Note: the PDK is modified. The flow below ran on ASAP7 with modified .lib files, in which the cells' delays, pin capacitances and power were randomly rescaled. The results are therefore not those of the original ASAP7. The other PDK files (.lef, .gds, wire RC) are unchanged.

<file path="config.mk">
export PLATFORM = asap7
export DESIGN_NAME = mem_access_stage
export DESIGN_NICKNAME = d
export VERILOG_FILES = /design/src/rtl/lc3b_types.sv /design/src/rtl/mem_access_stage.sv
export SDC_FILE = /design/constraint.sdc
export NUM_CORES = 1
export LEC_CHECK = 0
export ABC_CLOCK_PERIOD_IN_PS = 200
export BC_NLDM_LIB_FILES = /design/modified/asap7sc7p5t_AO_RVT_FF_nldm_211120.lib /design/modified/asap7sc7p5t_INVBUF_RVT_FF_nldm_220122.lib /design/modified/asap7sc7p5t_OA_RVT_FF_nldm_211120.lib /design/modified/asap7sc7p5t_SIMPLE_RVT_FF_nldm_211120.lib /design/modified/asap7sc7p5t_SEQ_RVT_FF_nldm_220123.lib
export BUFFER_PORTS_ARGS = -buffer_cell BUFx2_ASAP7_75t_R
export CELL_PAD_IN_SITES_DETAIL_PLACEMENT = 2
export CELL_PAD_IN_SITES_GLOBAL_PLACEMENT = 2
export CORE_MARGIN = 1
export CORE_UTILIZATION = 32
export CORNER = BC
export CTS_CLUSTER_DIAMETER = 10
export DETAILED_ROUTE_END_ITERATION = 12
export PLACE_DENSITY_LB_ADDON = 0.1
export RECOVER_POWER = 25
export SYNTH_ARGS = -nofsm -noshare
export SYNTH_HDL_FRONTEND = slang
export SYNTH_SLANG_ARGS = --single-unit
</file>
<file path="constraint.sdc">
# times in ps, capacitances in fF
create_clock -name clk -period 200 [get_ports clk]
set_input_delay 20 -clock clk [delete_from_list [all_inputs] [get_ports clk]]
set_output_delay 20 -clock clk [all_outputs]
set_load 5 [all_outputs]
</file>
<file path="src/rtl/lc3b_types.sv">
// lc3b_types: shared word and pipeline-bundle types for the LC-3b pipeline.
//   lc3b_word          16-bit machine word
//   lc3b_control_word  control bits carried from decode to writeback
//   EX_MEM             bundle from EX into MEM
//   MEM_WB             bundle from MEM into WB
package lc3b_types;

    typedef logic [15:0] lc3b_word;

    typedef struct packed {
        logic       load_regfile;
        logic       load_cc;
        logic [1:0] regfile_mux_sel;
        logic [2:0] dest;
        logic       br_en;
    } lc3b_control_word;

    typedef struct packed {
        lc3b_word         intr;
        lc3b_word         pc_out;
        lc3b_word         alu_out;
        lc3b_word         srcb_out;
        lc3b_control_word control_signals;
    } EX_MEM;

    typedef struct packed {
        lc3b_word         intr;
        lc3b_word         pc_out;
        lc3b_word         alu_out;
        lc3b_word         mem_data;
        lc3b_control_word control_signals;
    } MEM_WB;

endpackage

</file>
<file path="src/rtl/mem_access_stage.sv">
// mem_access_stage: pipeline MEM stage. Performs the data-memory access for
// LDR/STR/LDB/STB/LDI/STI (two accesses for the indirect ops), stalls the
// upstream pipeline while an access is outstanding and registers the
// MEM_WB bundle for writeback.
//
// Ports:
//   clk, reset         clock (rising edge), asynchronous active-high reset
//   ex_mem_in          EX_MEM bundle from the EX stage
//   ex_mem_valid       ex_mem_in holds a real instruction (0 = bubble)
//   dmem_rdata         data memory read data
//   dmem_resp          data memory completes the current access this cycle
//   dmem_address       data memory word address (bit 0 always 0)
//   dmem_read/write    request strobes, never both 1
//   dmem_wdata         write data
//   dmem_byte_enable   [1] = high byte, [0] = low byte
//   mem_stall          1 = EX and earlier stages hold their state
//   mem_wb_out         registered bundle for WB
//   mem_wb_valid       mem_wb_out holds a real instruction
//
// Handshakes: a memory request is open while dmem_read or dmem_write is 1;
// address, strobes, wdata and byte enables are held stable until the cycle
// in which dmem_resp = 1, and that cycle completes the access. A dmem_resp
// without an open request is ignored. Upstream, ex_mem_in is consumed on an
// edge where mem_stall = 0; while mem_stall = 1 the upstream holds it and a
// bubble (mem_wb_valid = 0) is sent to WB.
module mem_access_stage
    import lc3b_types::*;
(
    input  logic        clk,
    input  logic        reset,
    input  EX_MEM       ex_mem_in,
    input  logic        ex_mem_valid,
    input  logic [15:0] dmem_rdata,
    input  logic        dmem_resp,
    output logic [15:0] dmem_address,
    output logic        dmem_read,
    output logic        dmem_write,
    output logic [15:0] dmem_wdata,
    output logic [1:0]  dmem_byte_enable,
    output logic        mem_stall,
    output MEM_WB       mem_wb_out,
    output logic        mem_wb_valid
);

    localparam logic [3:0] OP_LDB = 4'b0010;
    localparam logic [3:0] OP_STB = 4'b0011;
    localparam logic [3:0] OP_LDR = 4'b0110;
    localparam logic [3:0] OP_STR = 4'b0111;
    localparam logic [3:0] OP_LDI = 4'b1010;
    localparam logic [3:0] OP_STI = 4'b1011;

    typedef enum logic {
        IDLE     = 1'b0,
        INDIRECT = 1'b1
    } state_t;

    state_t   state;
    logic     ind_gap;    // first cycle in INDIRECT: no request yet
    lc3b_word ind_addr;   // pointer fetched by the first indirect access

    logic [3:0] opcode;
    lc3b_word   word_addr;
    logic       is_ind;
    logic       go_ind;
    logic       req_read;
    logic       req_write;
    lc3b_word   load_data;
    lc3b_word   byte_sel;

    assign opcode    = ex_mem_in.intr[15:12];
    assign word_addr = {ex_mem_in.alu_out[15:1], 1'b0};
    assign is_ind    = ex_mem_valid && (opcode == OP_LDI || opcode == OP_STI);

    // Request generation and stall.
    always_comb begin
        dmem_address     = word_addr;
        dmem_wdata       = ex_mem_in.srcb_out;
        dmem_byte_enable = 2'b11;
        req_read         = 1'b0;
        req_write        = 1'b0;
        mem_stall        = 1'b0;
        go_ind           = 1'b0;
        case (state)
            IDLE: begin
                if (ex_mem_valid) begin
                    case (opcode)
                        OP_LDR, OP_LDB, OP_LDI, OP_STI: req_read = 1'b1;
                        OP_STR: req_write = 1'b1;
                        OP_STB: begin
                            req_write        = 1'b1;
                            dmem_wdata       = {ex_mem_in.srcb_out[7:0],
                                                ex_mem_in.srcb_out[7:0]};
                            dmem_byte_enable = ex_mem_in.alu_out[0] ? 2'b10 : 2'b01;
                        end
                        default: ;
                    endcase
                end
                if (req_read || req_write) begin
                    // Indirect ops keep stalling through the pointer fetch.
                    mem_stall = !dmem_resp || is_ind;
                    go_ind    = dmem_resp && is_ind;
                end
            end
            INDIRECT: begin
                dmem_address = ind_addr;
                if (!ind_gap) begin
                    if (opcode == OP_STI) req_write = 1'b1;
                    else                  req_read  = 1'b1;
                end
                mem_stall = ind_gap || !dmem_resp;
            end
            default: ;
        endcase
    end

    // Reset kills the strobes immediately, without waiting for an edge.
    assign dmem_read  = req_read  && !reset;
    assign dmem_write = req_write && !reset;

    assign byte_sel = ex_mem_in.alu_out[0]
                    ? {{8{dmem_rdata[15]}}, dmem_rdata[15:8]}
                    : {{8{dmem_rdata[7]}},  dmem_rdata[7:0]};

    // Data captured into MEM_WB; stores, non-memory ops and bubbles give 0.
    always_comb begin
        load_data = '0;
        if (ex_mem_valid) begin
            case (opcode)
                OP_LDR, OP_LDI: load_data = dmem_rdata;
                OP_LDB:         load_data = byte_sel;
                default:        load_data = '0;
            endcase
        end
    end

    always_ff @(posedge clk or posedge reset) begin
        if (reset) begin
            state        <= IDLE;
            ind_gap      <= 1'b0;
            ind_addr     <= '0;
            mem_wb_out   <= '0;
            mem_wb_valid <= 1'b0;
        end else begin
            case (state)
                IDLE: begin
                    if (go_ind) begin
                        state    <= INDIRECT;
                        ind_gap  <= 1'b1;
                        ind_addr <= {dmem_rdata[15:1], 1'b0};
                    end
                end
                INDIRECT: begin
                    if (ind_gap)        ind_gap <= 1'b0;
                    else if (dmem_resp) state   <= IDLE;
                end
                default: state <= IDLE;
            endcase

            if (mem_stall) begin
                mem_wb_valid <= 1'b0;
            end else begin
                mem_wb_out.intr            <= ex_mem_in.intr;
                mem_wb_out.pc_out          <= ex_mem_in.pc_out;
                mem_wb_out.alu_out         <= ex_mem_in.alu_out;
                mem_wb_out.mem_data        <= load_data;
                mem_wb_out.control_signals <= ex_mem_in.control_signals;
                mem_wb_valid               <= ex_mem_valid;
            end
        end
    end

endmodule

</file>
<file path="asap7_excerpts/config.mk">
# From asap7/config.mk (excerpt)
# A value set with ?= is a default, which the design's own settings replace.
export DONT_USE_CELLS          = *x1p*_ASAP7* *xp*_ASAP7*
export DONT_USE_CELLS          += SDF* ICG*
export PLACE_DENSITY ?= 0.60
export MIN_ROUTING_LAYER       ?= M2
export MIN_CLK_ROUTING_LAYER   ?= M4
export MAX_ROUTING_LAYER       ?= M7
</file>
<file path="asap7_excerpts/tech.lef">
# From asap7/lef/asap7_tech_1x_201209.lef (excerpt)
LAYER M1
  TYPE ROUTING ;
  DIRECTION VERTICAL ;
  PITCH 0.036 ;
  WIDTH 0.018 ;
END M1
LAYER M2
  TYPE ROUTING ;
  DIRECTION HORIZONTAL ;
  WIDTH 0.018 ;
  PITCH 0.045 0.036 ;
END M2
LAYER M3
  TYPE ROUTING ;
  DIRECTION VERTICAL ;
  PITCH 0.036 ;
  WIDTH 0.018 ;
END M3
LAYER M4
  TYPE ROUTING ;
  DIRECTION HORIZONTAL ;
  PITCH 0.048 ;
  WIDTH 0.024 ;
END M4
LAYER M5
  TYPE ROUTING ;
  DIRECTION VERTICAL ;
  PITCH 0.048 ;
  WIDTH 0.024 ;
END M5
LAYER M6
  TYPE ROUTING ;
  DIRECTION HORIZONTAL ;
  PITCH 0.064 ;
  WIDTH 0.032 ;
END M6
LAYER M7
  TYPE ROUTING ;
  DIRECTION VERTICAL ;
  PITCH 0.064 ;
  WIDTH 0.032 ;
  TYPE ROUTING ;
  DIRECTION VERTICAL ;
END M7
# From asap7/lef/asap7sc7p5t_28_R_1x_220121a.lef (excerpt)
SITE asap7sc7p5t
  CLASS CORE ;
  SIZE 0.054 BY 0.270 ;
END asap7sc7p5t
</file>
<file path="asap7_excerpts/setRC.tcl">
# From asap7/setRC.tcl (excerpt)
# Resistance in kohm and capacitance in fF, per um of wire. Final timing uses extracted values instead.
set_layer_rc -layer M2 -resistance 4.62311E-02 -capacitance 1.84542E-01
set_layer_rc -layer M3 -resistance 3.63251E-02 -capacitance 1.53955E-01
set_layer_rc -layer M4 -resistance 2.03083E-02 -capacitance 1.89434E-01
set_layer_rc -layer M5 -resistance 1.93005E-02 -capacitance 1.71593E-01
set_layer_rc -layer M6 -resistance 1.18619E-02 -capacitance 1.76146E-01
set_layer_rc -layer M7 -resistance 1.25311E-02 -capacitance 1.47030E-01
set_wire_rc -signal -resistance 3.23151E-02 -capacitance 1.73323E-01
set_wire_rc -clock -resistance 5.13971E-02 -capacitance 1.44549E-01
</file>
<file path="asap7_excerpts/modified/cells.lib">
/* modified .lib: these are not the original PDK's values */
/* An excerpt, not the whole library; the values are the modified ones that the flow read. It holds,
   for a selection of cell families, the type with the most total area after synthesis (run 1). Some
   cells of the worst setup path after synthesis (run 1) are included. Delay tables are given for
   some arcs of that path, cut to the rows and columns near its slews and loads. Where several
   tables fit an arc's edges, the slowest sets its delay; tables that set no delay on this path are
   left out. Further tables are examples, with their first few index points only. Units and nominal
   conditions, the same in each file, are given once. Everything else is left out. */
/* /design/modified/asap7sc7p5t_AO_RVT_FF_nldm_211120.lib (modified) */
library (asap7sc7p5t_AO_RVT_FF_nldm_211120) {
  delay_model : table_lookup;
  capacitive_load_unit (1,ff);
  leakage_power_unit : "1pW";
  time_unit : "1ps";
  voltage_unit : "1V";
  nom_voltage : 0.77;
  lu_table_template (delay_template_7x7_x1) {
    variable_1 : input_net_transition;
    variable_2 : total_output_net_capacitance;
  }
  cell (AO31x2_ASAP7_75t_R) {
    area : 0.23328;
    leakage_power () {
      value : 69.4492;
    }
    pin (Y) {
      direction : output;
      function : "(A1 * A2 * A3) + (B)";
      timing () {
        related_pin : "A1";
        timing_sense : positive_unate;
        timing_type : combinational;
        cell_rise (delay_template_7x7_x1) {
          index_1 ("5, 10, 20");
          index_2 ("1.44, 2.88");
          values ( \
            "12.7525, 14.8714", \
            "13.912, 16.0312", \
            "15.9715, 18.0926" \
          );
        }
      }
    }
    pin (A1) {
      direction : input;
      capacitance : 1.23661;
    }
    pin (A2) {
      direction : input;
      capacitance : 1.15767;
    }
    pin (A3) {
      direction : input;
      capacitance : 1.1476;
    }
    pin (B) {
      direction : input;
      capacitance : 0.995971;
    }
  }
}
/* /design/modified/asap7sc7p5t_INVBUF_RVT_FF_nldm_220122.lib (modified) */
library (asap7sc7p5t_INVBUF_RVT_FF_nldm_211120) {
  lu_table_template (delay_template_7x7_x1) {
    variable_1 : input_net_transition;
    variable_2 : total_output_net_capacitance;
  }
  cell (BUFx2_ASAP7_75t_R) {
    area : 0.0729;
    leakage_power () {
      value : 59.1454;
    }
    pin (Y) {
      direction : output;
      function : "A";
      timing () {
        related_pin : "A";
        timing_sense : positive_unate;
        timing_type : combinational;
        cell_rise (delay_template_7x7_x1) {
          index_1 ("5, 10");
          index_2 ("1.44, 2.88, 5.76");
          values ( \
            "9.11143, 10.7535, 13.6653", \
            "10.2062, 11.8441, 14.7577" \
          );
        }
      }
    }
    pin (A) {
      direction : input;
      capacitance : 0.450093;
    }
  }
  cell (INVx1_ASAP7_75t_R) {
    area : 0.04374;
    leakage_power () {
      value : 15.0035;
    }
    pin (Y) {
      direction : output;
      function : "!A";
      timing () {
        related_pin : "A";
        timing_sense : negative_unate;
        timing_type : combinational;
        cell_rise (delay_template_7x7_x1) {
          index_1 ("5, 10");
          index_2 ("23.04, 46.08");
          values ( \
            "40.2002, 78.1559", \
            "41.1902, 79.2017" \
          );
        }
      }
    }
    pin (A) {
      direction : input;
      capacitance : 0.485438;
    }
  }
}
/* /design/modified/asap7sc7p5t_OA_RVT_FF_nldm_211120.lib (modified) */
library (asap7sc7p5t_OA_RVT_FF_nldm_211120) {
  lu_table_template (delay_template_7x7_x1) {
    variable_1 : input_net_transition;
    variable_2 : total_output_net_capacitance;
  }
  power_lut_template (power_template_7x7_x1) {
    variable_1 : input_transition_time;
    variable_2 : total_output_net_capacitance;
  }
  cell (OA21x2_ASAP7_75t_R) {
    area : 0.10206;
    leakage_power () {
      value : 100.634;
    }
    pin (Y) {
      direction : output;
      function : "(A1 * B) + (A2 * B)";
      timing () {
        related_pin : "B";
        timing_sense : positive_unate;
        timing_type : combinational;
        when : "(A1 * !A2)";
        cell_rise (delay_template_7x7_x1) {
          index_1 ("80, 160, 320");
          index_2 ("2.88, 5.76");
          values ( \
            "24.4075, 28.2883", \
            "29.1415, 33.1268", \
            "34.9728, 39.2966" \
          );
        }
      }
      internal_power () {
        related_pin : "B";
        when : "(!A1 * A2)";
        rise_power (power_template_7x7_x1) {
          index_1 ("5, 10");
          index_2 ("1.44, 2.88");
          values ( \
            "0.289641, 0.303045", \
            "0.281771, 0.294285" \
          );
        }
      }
    }
    pin (A1) {
      direction : input;
      capacitance : 0.457584;
    }
    pin (A2) {
      direction : input;
      capacitance : 0.479883;
    }
    pin (B) {
      direction : input;
      capacitance : 0.470878;
    }
  }
}
/* /design/modified/asap7sc7p5t_SIMPLE_RVT_FF_nldm_211120.lib (modified) */
library (asap7sc7p5t_SIMPLE_RVT_FF_nldm_250407) {
  lu_table_template (delay_template_7x7) {
    variable_1 : input_net_transition;
    variable_2 : total_output_net_capacitance;
  }
  power_lut_template (power_template_7x7) {
    variable_1 : input_transition_time;
    variable_2 : total_output_net_capacitance;
  }
  cell (AND2x2_ASAP7_75t_R) {
    area : 0.08748;
    cell_leakage_power : 60.3171;
    leakage_power () {
      value : 60.3171;
    }
    pin (Y) {
      direction : output;
      function : "(A * B)";
      timing () {
        related_pin : "A";
        timing_sense : positive_unate;
        timing_type : combinational;
        cell_rise (delay_template_7x7) {
          index_1 ("5, 10");
          index_2 ("1.44, 2.88, 5.76");
          values ( \
            "8.50268, 9.9586, 12.4701", \
            "9.07021, 10.5247, 13.0329" \
          );
        }
      }
    }
    pin (A) {
      direction : input;
      capacitance : 0.542906;
    }
    pin (B) {
      direction : input;
      capacitance : 0.553931;
    }
  }
  cell (NAND2x1_ASAP7_75t_R) {
    area : 0.08748;
    cell_leakage_power : 42.3532;
    leakage_power () {
      value : 42.3532;
    }
    pin (Y) {
      direction : output;
      function : "(!A) + (!B)";
      timing () {
        related_pin : "A";
        timing_sense : negative_unate;
        timing_type : combinational;
        cell_rise (delay_template_7x7) {
          index_1 ("5, 10");
          index_2 ("0.72, 1.44, 2.88");
          values ( \
            "7.98759, 10.0499, 14.0588", \
            "9.6758, 11.7504, 15.7866" \
          );
        }
      }
    }
    pin (A) {
      direction : input;
      capacitance : 0.884764;
    }
    pin (B) {
      direction : input;
      capacitance : 0.886051;
    }
  }
  cell (NOR3x2_ASAP7_75t_R) {
    area : 0.2916;
    cell_leakage_power : 55.2748;
    leakage_power () {
      value : 55.2748;
    }
    pin (Y) {
      direction : output;
      function : "(!A * !B * !C)";
      timing () {
        related_pin : "A";
        timing_sense : negative_unate;
        timing_type : combinational;
        cell_rise (delay_template_7x7) {
          index_1 ("5, 10, 20");
          index_2 ("1.44, 2.88");
          values ( \
            "4.66915, 6.081", \
            "5.603, 7.0213", \
            "6.78106, 8.64266" \
          );
        }
      }
    }
    pin (A) {
      direction : input;
      capacitance : 2.37839;
    }
    pin (B) {
      direction : input;
      capacitance : 2.32506;
    }
    pin (C) {
      direction : input;
      capacitance : 2.15814;
    }
  }
  cell (OR3x1_ASAP7_75t_R) {
    area : 0.08748;
    cell_leakage_power : 50.2366;
    leakage_power () {
      value : 50.2366;
    }
    pin (Y) {
      direction : output;
      function : "(A) + (B) + (C)";
      timing () {
        related_pin : "A";
        timing_sense : positive_unate;
        timing_type : combinational;
        cell_rise (delay_template_7x7) {
          index_1 ("5, 10, 20");
          index_2 ("0.72, 1.44, 2.88");
          values ( \
            "7.08973, 8.56693, 11.3357", \
            "8.08846, 9.56753, 12.3416", \
            "9.45266, 10.953, 13.7651" \
          );
        }
      }
      internal_power () {
        related_pin : "C";
        rise_power (power_template_7x7) {
          index_1 ("5, 10, 20");
          index_2 ("0.72, 1.44, 2.88");
          values ( \
            "0.386258, 0.398898, 0.409272", \
            "0.376642, 0.386693, 0.398598", \
            "0.367622, 0.37661, 0.387688" \
          );
        }
      }
    }
    pin (A) {
      direction : input;
      capacitance : 0.444513;
    }
    pin (B) {
      direction : input;
      capacitance : 0.416967;
    }
    pin (C) {
      direction : input;
      capacitance : 0.439462;
    }
  }
  cell (TIEHIx1_ASAP7_75t_R) {
    area : 0.04374;
    cell_leakage_power : 0.622689;
    leakage_power () {
      value : 0.622689;
    }
    pin (H) {
      direction : output;
      function : "1";
    }
  }
  cell (XOR2x1_ASAP7_75t_R) {
    area : 0.17496;
    cell_leakage_power : 138.13;
    leakage_power () {
      value : 138.13;
    }
    pin (Y) {
      direction : output;
      function : "(A * !B) + (!A * B)";
      timing () {
        related_pin : "A";
        timing_sense : non_unate;
        timing_type : combinational;
        cell_rise (delay_template_7x7) {
          index_1 ("5, 10");
          index_2 ("0.72, 1.44");
          values ( \
            "6.6391, 8.25044", \
            "7.56385, 9.18254" \
          );
        }
      }
    }
    pin (A) {
      direction : input;
      capacitance : 1.29234;
    }
    pin (B) {
      direction : input;
      capacitance : 1.28966;
    }
  }
}
/* /design/modified/asap7sc7p5t_SEQ_RVT_FF_nldm_220123.lib (modified) */
library (asap7sc7p5t_SEQ_RVT_FF_nldm_220123) {
  lu_table_template (delay_template_7x7) {
    variable_1 : input_net_transition;
    variable_2 : total_output_net_capacitance;
  }
  power_lut_template (passive_power_template_7x1) {
    variable_1 : input_transition_time;
  }
  cell (DFFASRHQNx1_ASAP7_75t_R) {
    area : 0.37908;
    leakage_power () {
      value : 118.216;
    }
    pin (QN) {
      direction : output;
      function : "IQN";
      timing () {
        related_pin : "CLK";
        timing_sense : non_unate;
        timing_type : rising_edge;
        cell_rise (delay_template_7x7) {
          index_1 ("5, 10");
          index_2 ("0.72, 1.44, 2.88");
          values ( \
            "28.4468, 31.1664, 35.6552", \
            "29.6134, 32.3408, 36.8317" \
          );
        }
      }
    }
    pin (CLK) {
      direction : input;
      capacitance : 0.447805;
      internal_power () {
        when : "(!D * !RESETN * !SETN * !QN)";
        rise_power (passive_power_template_7x1) {
          index_1 ("5, 10, 20");
          values ( \
            "0.36795, 0.362626, 0.357469" \
          );
        }
      }
    }
    pin (D) {
      direction : input;
      capacitance : 0.554852;
    }
    pin (RESETN) {
      direction : input;
      capacitance : 0.714589;
    }
    pin (SETN) {
      direction : input;
      capacitance : 1.03637;
    }
    ff (IQN,IQNN) {
      clear : "!SETN";
      clocked_on : "CLK";
      next_state : "!D";
      preset : "!RESETN";
    }
  }
}
</file>
Results with the modified .lib:
### Yosys cells after proc, flatten, opt, wreduce, memory -nomap -nowiden

Cells that the tools add are included.

* register bits: 90
* input bits: 92
* output and inout bits: 110
* word-level logic and storage cells: 69

* equal/unequal tests: 7
* multiplexer cells: 34
* bitwise gates (word level): 1
* reduce and logical (&&, ||, !) cells: 14

Operator list (count)
* $mux W16: 6
* $pmux W16 S2: 1
* $mux W1: 18
* $pmux W1 S2: 5
* $eq A4 B2 Y1 const B: 2
* $eq A4 B3 Y1 const B: 2
* $eq A4 B4 Y1 const B: 2
* $mux W2: 4
* $logic_and A1 B1 Y1: 4
* $logic_or A1 B1 Y1: 4
* $reduce_or A2 Y1: 2
* $reduce_or A4 Y1: 1
* $logic_not A1 Y1: 2
* $ne A2 B2 Y1 const B: 1
* $reduce_and A2 Y1: 1
* $not A1 Y1: 1

### Logic depth before layout (Yosys ltp)

Gate-level depths: netlist (run 1).

* word-level depth: 10
* mapped depth: 7

### Worst setup path before layout (run 1)

OpenSTA, ideal clock, no wires.

* path kind: in2out
* from: input port reset
* to: output port dmem_write
* arrival time: 163.1 ps
* setup slack: 16.9 ps
* cell stages on the path: 2
* path buffers: 0
* cells stage by stage: INVx1 OA21x2

* cells in the longest elaborated chain, start to end: 2

Ends and longest elaborated chain
* start, declared: line mem_access_stage.sv:30 `input logic reset,`
* $logic_not A1 Y1 (no source line)
* $logic_and A1 B1 Y1: line mem_access_stage.sv:118 `assign dmem_write = req_write && !reset;`
* end, declared: line mem_access_stage.sv:37 `output logic dmem_write,`

Every way passes these cells.

### Worst setup path in the final report (run 1)

* from: register state
* to: output port mem_stall

* cells in the longest elaborated chain, start to end: 2

Ends and longest elaborated chain
* start, declared: line mem_access_stage.sv:57 `state_t state;`
* start signal, assigned: line mem_access_stage.sv:138 `state <= IDLE;`
* start signal, assigned: line mem_access_stage.sv:147 `state <= INDIRECT;`
* start signal, assigned: line mem_access_stage.sv:154 `else if (dmem_resp) state <= IDLE;`
* $not A1 Y1 (no source line)
* $pmux W1 S2 *: line mem_access_stage.sv:83 `case (state)`
* end, declared: line mem_access_stage.sv:40 `output logic mem_stall,`

Every way passes the cells marked *; elsewhere a longest branch is shown, timed or not.

### Use of the excerpt's cells after synthesis (run 1)

Instances and area
* DFFASRHQNx1: count 90, total area 34.117 µm²
* OA21x2: count 95, total area 9.696 µm²
* OR3x1: count 56, total area 4.899 µm²
* INVx1: count 83, total area 3.630 µm²
* NAND2x1: count 36, total area 3.149 µm²
* AO31x2: count 9, total area 2.100 µm²
* BUFx2: count 27, total area 1.968 µm²
* AND2x2: count 10, total area 0.875 µm²
* NOR3x2: count 1, total area 0.292 µm²
* XOR2x1: count 1, total area 0.175 µm²
* TIEHIx1: count 1, total area 0.044 µm²
* types not in the excerpt (19): count 73, total area 8.690 µm²
* all cells: count 482, total area 69.634 µm²

### Cell delays on the worst setup path before layout (run 1)

OpenSTA, ideal clock, no wires.

* path kind: in2out
* arrival at the input port: 20.0 ps

Arc by arc
* INVx1: timing arc A -> Y, edges fall -> rise, input slew 0.0 ps, output load 64.78 fF, arc delay 107.9 ps
* OA21x2: timing arc B -> Y, edges rise -> rise, input slew 242.0 ps, output load 5.00 fF, arc delay 35.2 ps

* arrival time: 163.1 ps
* data required time: 180.0 ps
* setup slack: 16.9 ps

Results with the modified .lib:
==> results of run 1 <==
-- what timing repair did --
action | CTS | global route
setup endpoints to repair | 1 | 0
hold endpoints to repair | 13 | 4
gates resized for setup | 1 | 0
hold buffers | 13 | 3
-- final cells by class --
class                      instances  area [sq um]  area share, %
tie                               91          3.98           4.41
tap                              108          3.15           3.49
clock buffer                       9         0.919           1.02
sequential                        90          34.1           37.8
timing repair buffer             224          16.5           18.3
clock inverter                     6         0.773          0.856
multi-input combinational        262          27.2           30.1
inverter                          83          3.63           4.02
-- sequential cells by signal (all words and copies together), names as in the netlist --
| signal | flops |
|---|---|
| ind_gap | 1 |
| mem_wb_valid | 1 |
| ind_addr | 15 |
| mem_wb_out | 72 |
| state | 1 |
-- layout by cell type (no fill, tap or decap), types with 2 or more instances in the layout --
master and n:
NOR2x1 2, OAI21x1 2, BUFx2 217, AO32x1 16, INVx5 2, AO22x2 7
OR5x1 2, DFFASRHQNx1 90, AND2x2 10, AO21x1 11, TIEHIx1 90, BUFx4 9
BUFx3 6, AND3x1 3, INVx1 83, AO31x2 9, AND4x1 4, OR3x1 56
NAND2x1 36, OA21x2 95, INVx4 2
-- kinds of logic after synthesis --
logic type | count (synthesis) | synth area share, %
AOI/OAI and AO/OA | 143 | 23.3
buffers and inverters | 128 | 11.9
and+or+nand+nor | 118 | 15.4
DFF | 90 | 49.0
other | 2 | 0.126
xor gates and xnor gates | 1 | 0.251
-- worst paths after layout --
path | start | endpoint | slack (ps) | depth (start not counted)
min reg2reg | ind_gap$_DFFE_PP0P_ | ind_gap$_DFFE_PP0P_ | 34 | 1
max reg2reg | state$_DFF_PP0_ | mem_wb_out[28]$_DFFE_PP0N_ | 27 | 5
min | ex_mem_in[69] | mem_wb_out[69]$_DFFE_PP0N_ | 3 | 2
max | state$_DFF_PP0_ | mem_stall | 14 | 4
max in group asynchronous | reset | mem_wb_out[41]$_DFFE_PP0N_ | 99 | 4
min in group asynchronous | reset | state$_DFF_PP0_ | 42 | 4
-- worst max-delay path, stage by stage (launching register included) --
cell and delay (ps):
DFFASRHQNx1 47, AND4x2 31, NOR2x2 19, INVx1 17, BUFx2 17
-- per-layer routing --
metal | track usage [%] | up-vias | wire (microns)
M7 | 0 | - | 0
M6 | 0 | 0 | 0
M5 | 3.18 | 0 | 108
M4 | 3.50 | 125 | 160
M3 | 16.3 | 309 | 908
M2 | 18.6 | 3079 | 779
M1 | - | 2051 | -
-- per-stage QoR --
step / cells / hold WS [ps] / utilization (%) / total power, mW
3_5_place_dp: 842 / 33.0 / 40.8 / 1.42
6_report: 873 / 2.70 / 42.1 / 1.84
4_1_cts: 870 / 0.246 / 42.1 / 1.86
2_1_floorplan: 571 / 24.9 / - / 1.25
5_1_grt: 873 / 1.48 / 42.1 / 1.90
3_3_place_gp: 842 / 33.5 / 40.8 / 1.41
-- power groups by stage --
stage          sequential (mW)  combinational (mW)  clock [mW]
4_1_cts                  0.746               0.666       0.443
3_3_place_gp             0.759               0.652           0
6_report                 0.746               0.662       0.434
5_1_grt                  0.751               0.689       0.463
3_5_place_dp             0.760               0.656           0
2_1_floorplan            0.755               0.493           0
==> results.json, run 1 <==
{
  "nets": 853,
  "setup_viol": 0,
  "synthArstFlopShare_pct": 100,
  "portBuffers": 200,
  "clk_pin_slew_ps": 14,
  "status": "completed",
  "rows": 54,
  "num_vias": 5564,
  "cts-root-buf": "BUFx4",
  "synth_flop_cell": "DFFASRHQNx1",
  "endpoint_kind": "output pin",
  "finalCritPeriodShare_pct": 93.1,
  "die_x_microns": 16.8,
  "p_per_area_nw_per_um2": 20400,
  "grt_max_degree": 91,
  "timing.final.hold_violations": 0,
  "ys_types": 30,
  "power_switching_share_pct": 30.8,
  "maxSlewViolCount": 0,
  "nFillCells": 1425,
  "dr.pass1.iters": 2,
  "place_hpwl_mm": 1.47,
  "drc_errors": 0,
  "die-area_sq_um": 281,
  "hold_path_class": "input pin to register",
  "cts_made_buffers": 9,
  "core-area_sq_um": 214,
  "synthesis.area_sq_um": 69.6,
  "drv_cap": 0,
  "worst-setup-path-type": "register to output pin",
  "crit_path_max_fanout": 21,
  "grt-ovfl-total": 0,
  "place_area_sq_um": 87.4,
  "power_frac_clock_pct": 23.6,
  "ios": 202,
  "critPathArrivalTime_ps": 166,
  "pwr-share-seq_pct": 40.5,
  "vias_per_cell": 6.37,
  "avgSynthCellArea_sq_um": 0.144,
  "yosys_warnings": 1,
  "post-cts-setup-buffer-count": 0,
  "yosysMostFrequentCell": "OA21x2",
  "p_int_mw": 1.27,
  "yosysTopAreaCell": "DFFASRHQNx1",
  "clkLatencyLatePin_ps": 32,
  "p_comb_share_pct": 35.9,
  "grt_pass1_wl_mm": 3.02,
  "cp.required_ps": 180,
  "timing.fmax_ghz": 5.37,
  "synth_seq_cells": 90,
  "synth.area.top_cells": "DFFASRHQNx1 (49%), OA21x2 (14%), OR3x1 (7.0%), INVx1 (5.2%), NAND2x1 (4.5%)",
  "p_leak_nw": 29.8,
  "cts_tree": "built",
  "cts_buffer_depth": 2,
  "syn_to_final_growth_pct": 29.6,
  "track_usage_pct": 8.45,
  "antenna_cells": 0,
  "setup_slack_ps": 13.8,
  "gp_congestion": 0.548,
  "p_sw_mw": 0.568,
  "ant_nets": 0,
  "layout_min_cycle_time_ps": 186,
  "post_drt_wl_per_cell_microns": 2.24,
  "fin_skew_ps": 1.26,
  "ys_top_cells_by_count": "OA21x2 (95), DFFASRHQNx1 (90), INVx1 (83)",
  "synth_top_cell_area_share_pct": 49.0,
  "drtIter0Drc": 146,
  "cts_num_sinks": 90,
  "grt_pass1_vias": 5616,
  "finalSetupTns_ps": 0,
  "synthCells": 482,
  "routed_wl_mm": 1.96,
  "pre_cts_ws_ps": 32.9,
  "start_util_pct": 32.5,
  "worst_pin_slew_ps": 235,
  "die_h_microns": 16.8,
  "yosysSeqAreaShare_pct": 49.0,
  "irDropWorstVdd_mv": 4.34,
  "htreeDepth": 3,
  "cp-start-kind": "register",
  "max_slew_margin_pct": 26.5,
  "drive_above_1_share_pct": 48.0,
  "rsz0062_at_grt": "no",
  "postLayoutCellArea_sq_um": 90.2
}
Power figures use the tool's default switching activity.
==> run 2: changes to the inputs <==
--- a/config.mk
+++ b/config.mk
@@ -5,18 +5,20 @@
 export SDC_FILE = /design/constraint.sdc
 export NUM_CORES = 1
 export LEC_CHECK = 0
-export ABC_CLOCK_PERIOD_IN_PS = 200
+export ABC_CLOCK_PERIOD_IN_PS = 150
 export BC_NLDM_LIB_FILES = /design/modified/asap7sc7p5t_AO_RVT_FF_nldm_211120.lib /design/modified/asap7sc7p5t_INVBUF_RVT_FF_nldm_220122.lib /design/modified/asap7sc7p5t_OA_RVT_FF_nldm_211120.lib /design/modified/asap7sc7p5t_SIMPLE_RVT_FF_nldm_211120.lib /design/modified/asap7sc7p5t_SEQ_RVT_FF_nldm_220123.lib
 export BUFFER_PORTS_ARGS = -buffer_cell BUFx2_ASAP7_75t_R
 export CELL_PAD_IN_SITES_DETAIL_PLACEMENT = 2
 export CELL_PAD_IN_SITES_GLOBAL_PLACEMENT = 2
 export CORE_MARGIN = 1
-export CORE_UTILIZATION = 32
+export CORE_UTILIZATION = 29
 export CORNER = BC
 export CTS_CLUSTER_DIAMETER = 10
 export DETAILED_ROUTE_END_ITERATION = 12
+export GPL_ROUTABILITY_DRIVEN = 0
 export PLACE_DENSITY_LB_ADDON = 0.1
 export RECOVER_POWER = 25
+export SLEW_MARGIN = 20
 export SYNTH_ARGS = -nofsm -noshare
 export SYNTH_HDL_FRONTEND = slang
 export SYNTH_SLANG_ARGS = --single-unit
==> constraint.sdc (replaced) <==
# times in ps, capacitances in fF
create_clock -name clk -period 150 [get_ports clk]
set_input_delay 15 -clock clk [delete_from_list [all_inputs] [get_ports clk]]
set_output_delay 15 -clock clk [all_outputs]
set_load 5 [all_outputs]
Results with the modified .lib:
==> run 2 against run 1 <==
  * The flow now finishes with violations (negative setup slack)
  * Worst setup slack got worse by 18 ps
  * Die area is 9.1% higher
  * Non-clock buffer count increased by 76
  * Critical path depth unchanged
  * Via count rose by 6.5%
  * First-iteration DRC count fell by 16%
  * Clock power is 36% higher
  * Critical endpoint is now dmem_wdata[8]
==> results.json, run 2 (same netlist as run 1, synthesis figures left out) <==
{
  "setup_slack_ps": -4.30,
  "setup_viol": 17,
  "routed_wl_mm": 2.13,
  "grt_pass1_vias": 5831,
  "drtIter0Drc": 122,
  "cts_num_sinks": 90,
  "multi_input_area_sq_um": 28.0,
  "syn_to_final_growth_pct": 44.3,
  "critPathArrivalTime_ps": 139,
  "timing.final.hold_violations": 0,
  "cp_slowest_cell": "DFFASRHQNx1",
  "hp-start": "ex_mem_in[58]",
  "seqCellArea_sq_um": 34.1,
  "hold_path_class": "input pin to register",
  "place_hpwl_mm": 1.46,
  "rsz0062_at_grt": "yes",
  "r2r_slack_ps": 4,
  "maxSlewViolCount": 0,
  "regMostFlops": "mem_wb_out",
  "cts_tree": "built",
  "vias_per_cell": 6.20,
  "crit_chain": "INVx2, OR5x2, AO21x1, BUFx3",
  "worst-setup-path-type": "register to output pin",
  "p_per_area_nw_per_um2": 26300,
  "finalCritPeriodShare_pct": 103,
  "p_leak_nw": 36.9,
  "clkLatencyLatePin_ps": 32,
  "layout_common_cells": "BUFx2 (238), OA21x2 (95), DFFASRHQNx1 (90), TIEHIx1 (90), INVx1 (81)",
  "ant_nets": 0,
  "min_path_cells": 3,
  "ios": 202,
  "endpoint_kind": "output pin",
  "crit_path_max_fanout": 8,
  "drv_cap": 0,
  "post-route-util_pct": 42.3,
  "hold_end": "mem_wb_out[58]$_DFFE_PP0N_",
  "nFillCells": 1560,
  "max_slew_margin_pct": 31.2,
  "cts-root-buf": "BUFx4",
  "nets": 929,
  "cp.required_ps": 135,
  "dr.pass1.iters": 2,
  "die_x_microns": 17.5,
  "rows": 57,
  "htreeDepth": 3,
  "slowest_delay_ps": 39,
  "rr_startpoint": "state$_DFF_PP0_",
  "status": "complete, but fails checks",
  "r2r-end": "mem_wb_out[17]$_DFFE_PP0N_",
  "num_vias": 5928,
  "drive_above_1_share_pct": 54.8,
  "cts_made_buffers": 9,
  "clk_pin_slew_ps": 14,
  "layout_min_cycle_time_ps": 154,
  "power_mw": 2.64,
  "worst_pin_slew_ps": 220,
  "grt_pass1_wl_mm": 3.13,
  "portBuffers": 200,
  "finalSetupTns_ps": -37.7,
  "die_h_microns": 17.5,
  "reg_top3": "mem_wb_out x72, ind_addr x15",
  "core-area_sq_um": 238,
  "drc_errors": 0,
  "grt-ovfl-total": 0,
  "grt_max_degree": 91,
  "cts_buffer_depth": 2,
  "die-area_sq_um": 306,
  "layout_commonest_cell": "BUFx2",
  "fin_skew_ps": 1.98,
  "cp-start-kind": "register",
  "track_usage_pct": 8.08,
  "failed_checks": "negative setup slack",
  "start_util_pct": 29.3,
  "reg2reg_depth": 7,
  "antenna_cells": 0,
  "irDropWorstVdd_mv": 6.02,
  "post_drt_wl_per_cell_microns": 2.23,
  "timing.fmax_ghz": 6.48,
  "largest_reg_flops": 72
}
[run 2: per-stage QoR]
step / setup WS (ps) / instances / cell area, sq um / hold WS (ps)
after floorplan: 28.7 / 571 / 73.5 / 19.9
after global placement: 15.3 / 852 / 88.1 / 28.8
after detailed placement: 11.4 / 852 / 88.1 / 28.8
after CTS: -5.52 / 925 / 95.4 / 0.105
after global routing: -9.53 / 956 / 100 / 0.132
final: -4.30 / 956 / 100 / 2.08
[run 2: how the worst max path moves through the flow]
stage / from / endpoint / slack [ps] / cells past startpoint
after floorplan: state$_DFF_PP0_ / mem_wb_out[15]$_DFFE_PP0N_ / 29 / 7
after global placement: state$_DFF_PP0_ / mem_wb_out[22]$_DFFE_PP0N_ / 15 / 5
after detailed placement: state$_DFF_PP0_ / mem_wb_out[22]$_DFFE_PP0N_ / 11 / 5
after CTS: state$_DFF_PP0_ / dmem_wdata[8] / -6 / 4
after global routing: state$_DFF_PP0_ / dmem_wdata[8] / -10 / 4
final: state$_DFF_PP0_ / dmem_wdata[8] / -4 / 4
[run 2: power breakdown]
part           total [mW]  switching (mW)  internal [mW]
registers            1.00          0.0566          0.948
clock network       0.589           0.305          0.283
logic                1.05           0.431          0.618
total                2.64           0.793           1.85
[run 2: critical path: cells and delay by family, from the launching register on]
family	cells	cell delay, ps
and+or+nand+nor	1	31
DFF	1	39
AOI/OAI and AO/OA	1	15
buffers and inverters	2	20
[run 2: what timing repair did]
action                                  CTS  global route
gates cloned                              1             3
setup buffers                             6            18
endpoints found under the setup margin   24            65
gates resized for setup                  41            60
pin swaps                                18            12
hold buffers                             50            11
hold endpoints to repair                 50            18
[run 2: area by class of cell]
class	instances	area share [%]
Sequential cell	90	34.0
Multi-Input combinational cell	262	27.8
Timing Repair Buffer	300	25.5
Tie cell	91	3.96
Inverter	83	3.64
Tap cell	114	3.31
Clock buffer	10	0.987
Clock inverter	6	0.784
[run 2: metal layers]
metal	wire [microns]	global-route usage (%)	share of wire, %
M2	808	17.1	38
M3	1060	16.7	50
M4	177	3.49	8.3
M5	82	2.16	3.8
M6	0	0	0
M7	0	0	0
==> run 3: changes to the inputs <==
--- a/config.mk
+++ b/config.mk
@@ -5,7 +5,7 @@
 export SDC_FILE = /design/constraint.sdc
 export NUM_CORES = 1
 export LEC_CHECK = 0
-export ABC_CLOCK_PERIOD_IN_PS = 150
+export ABC_CLOCK_PERIOD_IN_PS = 130
 export BC_NLDM_LIB_FILES = /design/modified/asap7sc7p5t_AO_RVT_FF_nldm_211120.lib /design/modified/asap7sc7p5t_INVBUF_RVT_FF_nldm_220122.lib /design/modified/asap7sc7p5t_OA_RVT_FF_nldm_211120.lib /design/modified/asap7sc7p5t_SIMPLE_RVT_FF_nldm_211120.lib /design/modified/asap7sc7p5t_SEQ_RVT_FF_nldm_220123.lib
 export BUFFER_PORTS_ARGS = -buffer_cell BUFx2_ASAP7_75t_R
 export CELL_PAD_IN_SITES_DETAIL_PLACEMENT = 2
==> constraint.sdc (replaced) <==
# times in ps, capacitances in fF
create_clock -name clk -period 130 [get_ports clk]
set_input_delay 13 -clock clk [delete_from_list [all_inputs] [get_ports clk]]
set_output_delay 13 -clock clk [all_outputs]
set_load 5 [all_outputs]
Results with the modified .lib:
==> run 3 against run 2 <==
  * The flow still finishes with violations (negative setup slack)
  * Non-clock buffer count up 49
  * First-iteration DRC count shrank 6.6%
  * Final cell count rose by 5.2%
  * Critical path depth up 2
  * Via count rose by 6.4%
  * Total power grew 20%
  * Sequential power grew 16%
  * Critical path type unchanged
  * Largest cell class unchanged
  * Largest power group unchanged
==> results.json, run 3 (same netlist as run 1, synthesis figures left out) <==
{
  "status": "complete, but fails checks",
  "failed_checks": "negative setup slack",
  "irDropWorstVdd_mv": 6.96,
  "crit_top_cell": "BUFx6f",
  "place_area_sq_um": 89.0,
  "cts-root-buf": "BUFx4",
  "rsz0062_at_grt": "yes",
  "cts_made_buffers": 9,
  "timing.final.hold_violations": 0,
  "crit_buf_inv": 4,
  "fin_cells": 1006,
  "postLayoutCellArea_sq_um": 107,
  "dr.pass1.iters": 3,
  "cp.required_ps": 117,
  "nets": 979,
  "worst-setup-path-type": "register to output pin",
  "syn_to_final_growth_pct": 53.8,
  "cp-start-kind": "register",
  "dr_wl_m4_microns": 196,
  "layout_commonest_cell": "BUFx2",
  "clk_pin_slew_ps": 15,
  "critPathLaunch": "state$_DFF_PP0_",
  "track_usage_pct": 8.73,
  "htreeDepth": 3,
  "cts_tree": "built",
  "maxSlewViolCount": 0,
  "power_mw": 3.18,
  "die_x_microns": 17.5,
  "layout_min_cycle_time_ps": 150,
  "clkLatencyLatePin_ps": 33,
  "finalSetupTns_ps": -1346,
  "drc_errors": 0,
  "endpoint_kind": "output pin",
  "crit_chain": "INVx2, BUFx6f, BUFx12f, NAND2x2, OA21x2, BUFx6f",
  "grt_pass1_wl_mm": 3.36,
  "fin_skew_ps": 2.21,
  "setup_viol": 101,
  "rr_startpoint": "state$_DFF_PP0_",
  "layout_common_cells": "BUFx2 (258), OA21x2 (95), DFFASRHQNx1 (90), TIEHIx1 (90), INVx1 (81)",
  "place_hpwl_mm": 1.50,
  "hp-start": "ex_mem_in[69]",
  "reg_top3": "mem_wb_out x72, ind_addr x15",
  "p_leak_nw": 42.2,
  "ant_nets": 0,
  "routed_wl_mm": 2.33,
  "drive_above_1_share_pct": 57.6,
  "start_util_pct": 29.3,
  "die-area_sq_um": 306,
  "grt_pass1_vias": 6209,
  "rows": 57,
  "num_vias": 6307,
  "timing.fmax_ghz": 6.65,
  "slowest_delay_ps": 37,
  "grt-ovfl-total": 0,
  "regMostFlops": "mem_wb_out",
  "finalCritPeriodShare_pct": 116,
  "drv_cap": 0,
  "antenna_cells": 0,
  "crit_family": "flip-flops",
  "max_slew_margin_pct": 19.9,
  "post_drt_wl_per_cell_microns": 2.32,
  "dr_wl_m3_mm": 1.15,
  "core-area_sq_um": 238,
  "cp_slowest_cell": "DFFASRHQNx1",
  "crit_path_max_fanout": 8,
  "hold_path_class": "input pin to register",
  "critPathArrivalTime_ps": 137,
  "cts_buffer_depth": 2,
  "worst_pin_slew_ps": 256,
  "ios": 202,
  "drtIter0Drc": 114,
  "grt_max_degree": 91,
  "cts_num_sinks": 90,
  "numPlacedInstances": 860,
  "die_h_microns": 17.5,
  "wl_m2_microns": 881,
  "setup_slack_ps": -20.4,
  "p_per_area_nw_per_um2": 29700,
  "vias_per_cell": 6.27,
  "largest_reg_flops": 72,
  "portBuffers": 200
}
[run 3: cell types whose count changed in the layout (fill, tap and decap cells not counted), moves of 3 or more]
cell     previous run  this run
BUFx4f              0         3
BUFx2             238       258
BUFx6f             27        46
INVx5               4         0
BUFx12f             4        12
INVx6               0         3
BUFx3              27        31
[run 3: layer usage]
metal | part of all wire (%) | up-vias | global-route usage, %
M7 | 0 | - | 0
M6 | 0 | 0 | 0
M5 | 4.4 | 0 | 2.95
M4 | 8.4 | 116 | 3.44
M3 | 49 | 357 | 17.9
M2 | 38 | 3526 | 18.5
M1 | - | 2308 | -
[run 3: where the power goes]
group / switching (mW) / total, mW / internal, mW
combinational: 0.519 / 1.30 / 0.785
clock: 0.370 / 0.715 / 0.345
sequential: 0.0655 / 1.16 / 1.09
total: 0.955 / 3.18 / 2.22
[run 3: final cells by class]
type / instances / area, sq um
repair buffers: 349 / 31.7
inverters: 83 / 3.69
fillers: 1589 / 131
flip-flops and latches: 90 / 34.1
well taps: 114 / 3.32
clock buffers: 10 / 0.991
multi-input cells: 263 / 28.3
tie cells: 91 / 3.98
clock inverters: 6 / 1.06
[run 3: metrics by stage]
stage	hold slack, ps	setup slack (ps)	utilization [%]
global route	0.0583	-25.2	45.1
detailed placement	27.0	1.72	37.5
floorplan	17.9	8.69	-
global placement	26.8	2.90	37.5
CTS	0.0430	-18.5	42.9
finish	2.16	-20.4	45.1
[run 3: final timing paths]
| check | end | slack [ps] | cells after the start |
|---|---|---|---|
| min in group asynchronous | mem_wb_out[39]$_DFFE_PP0N_ | 39 | 5 |
| setup / recovery | dmem_address[13] | -20 | 6 |
| setup reg to reg | mem_wb_out[19]$_DFFE_PP0N_ | -18 | 9 |
| hold / removal | mem_wb_out[69]$_DFFE_PP0N_ | 2 | 3 |
| max in group asynchronous | mem_wb_out[43]$_DFFE_PP0N_ | 21 | 5 |
| hold reg to reg | mem_wb_out[12]$_DFFE_PP0N_ | 35 | 2 |
[run 3: tightest hold or removal path, delay by kind of cell]
family          cells  cell delay, ps
buf+inv             2              19
compound gates      1              13
[run 3: timing repair]
| action | in CTS | in global routing |
|---|---|---|
| setup buffers | 12 | 21 |
| pin swaps | 42 | 67 |
| endpoints found under the hold margin | 72 | 8 |
| gates cloned | 6 | 10 |
| hold buffers | 78 | 6 |
| setup endpoints to repair | 30 | 100 |
| gates resized for setup | 103 | 56 |
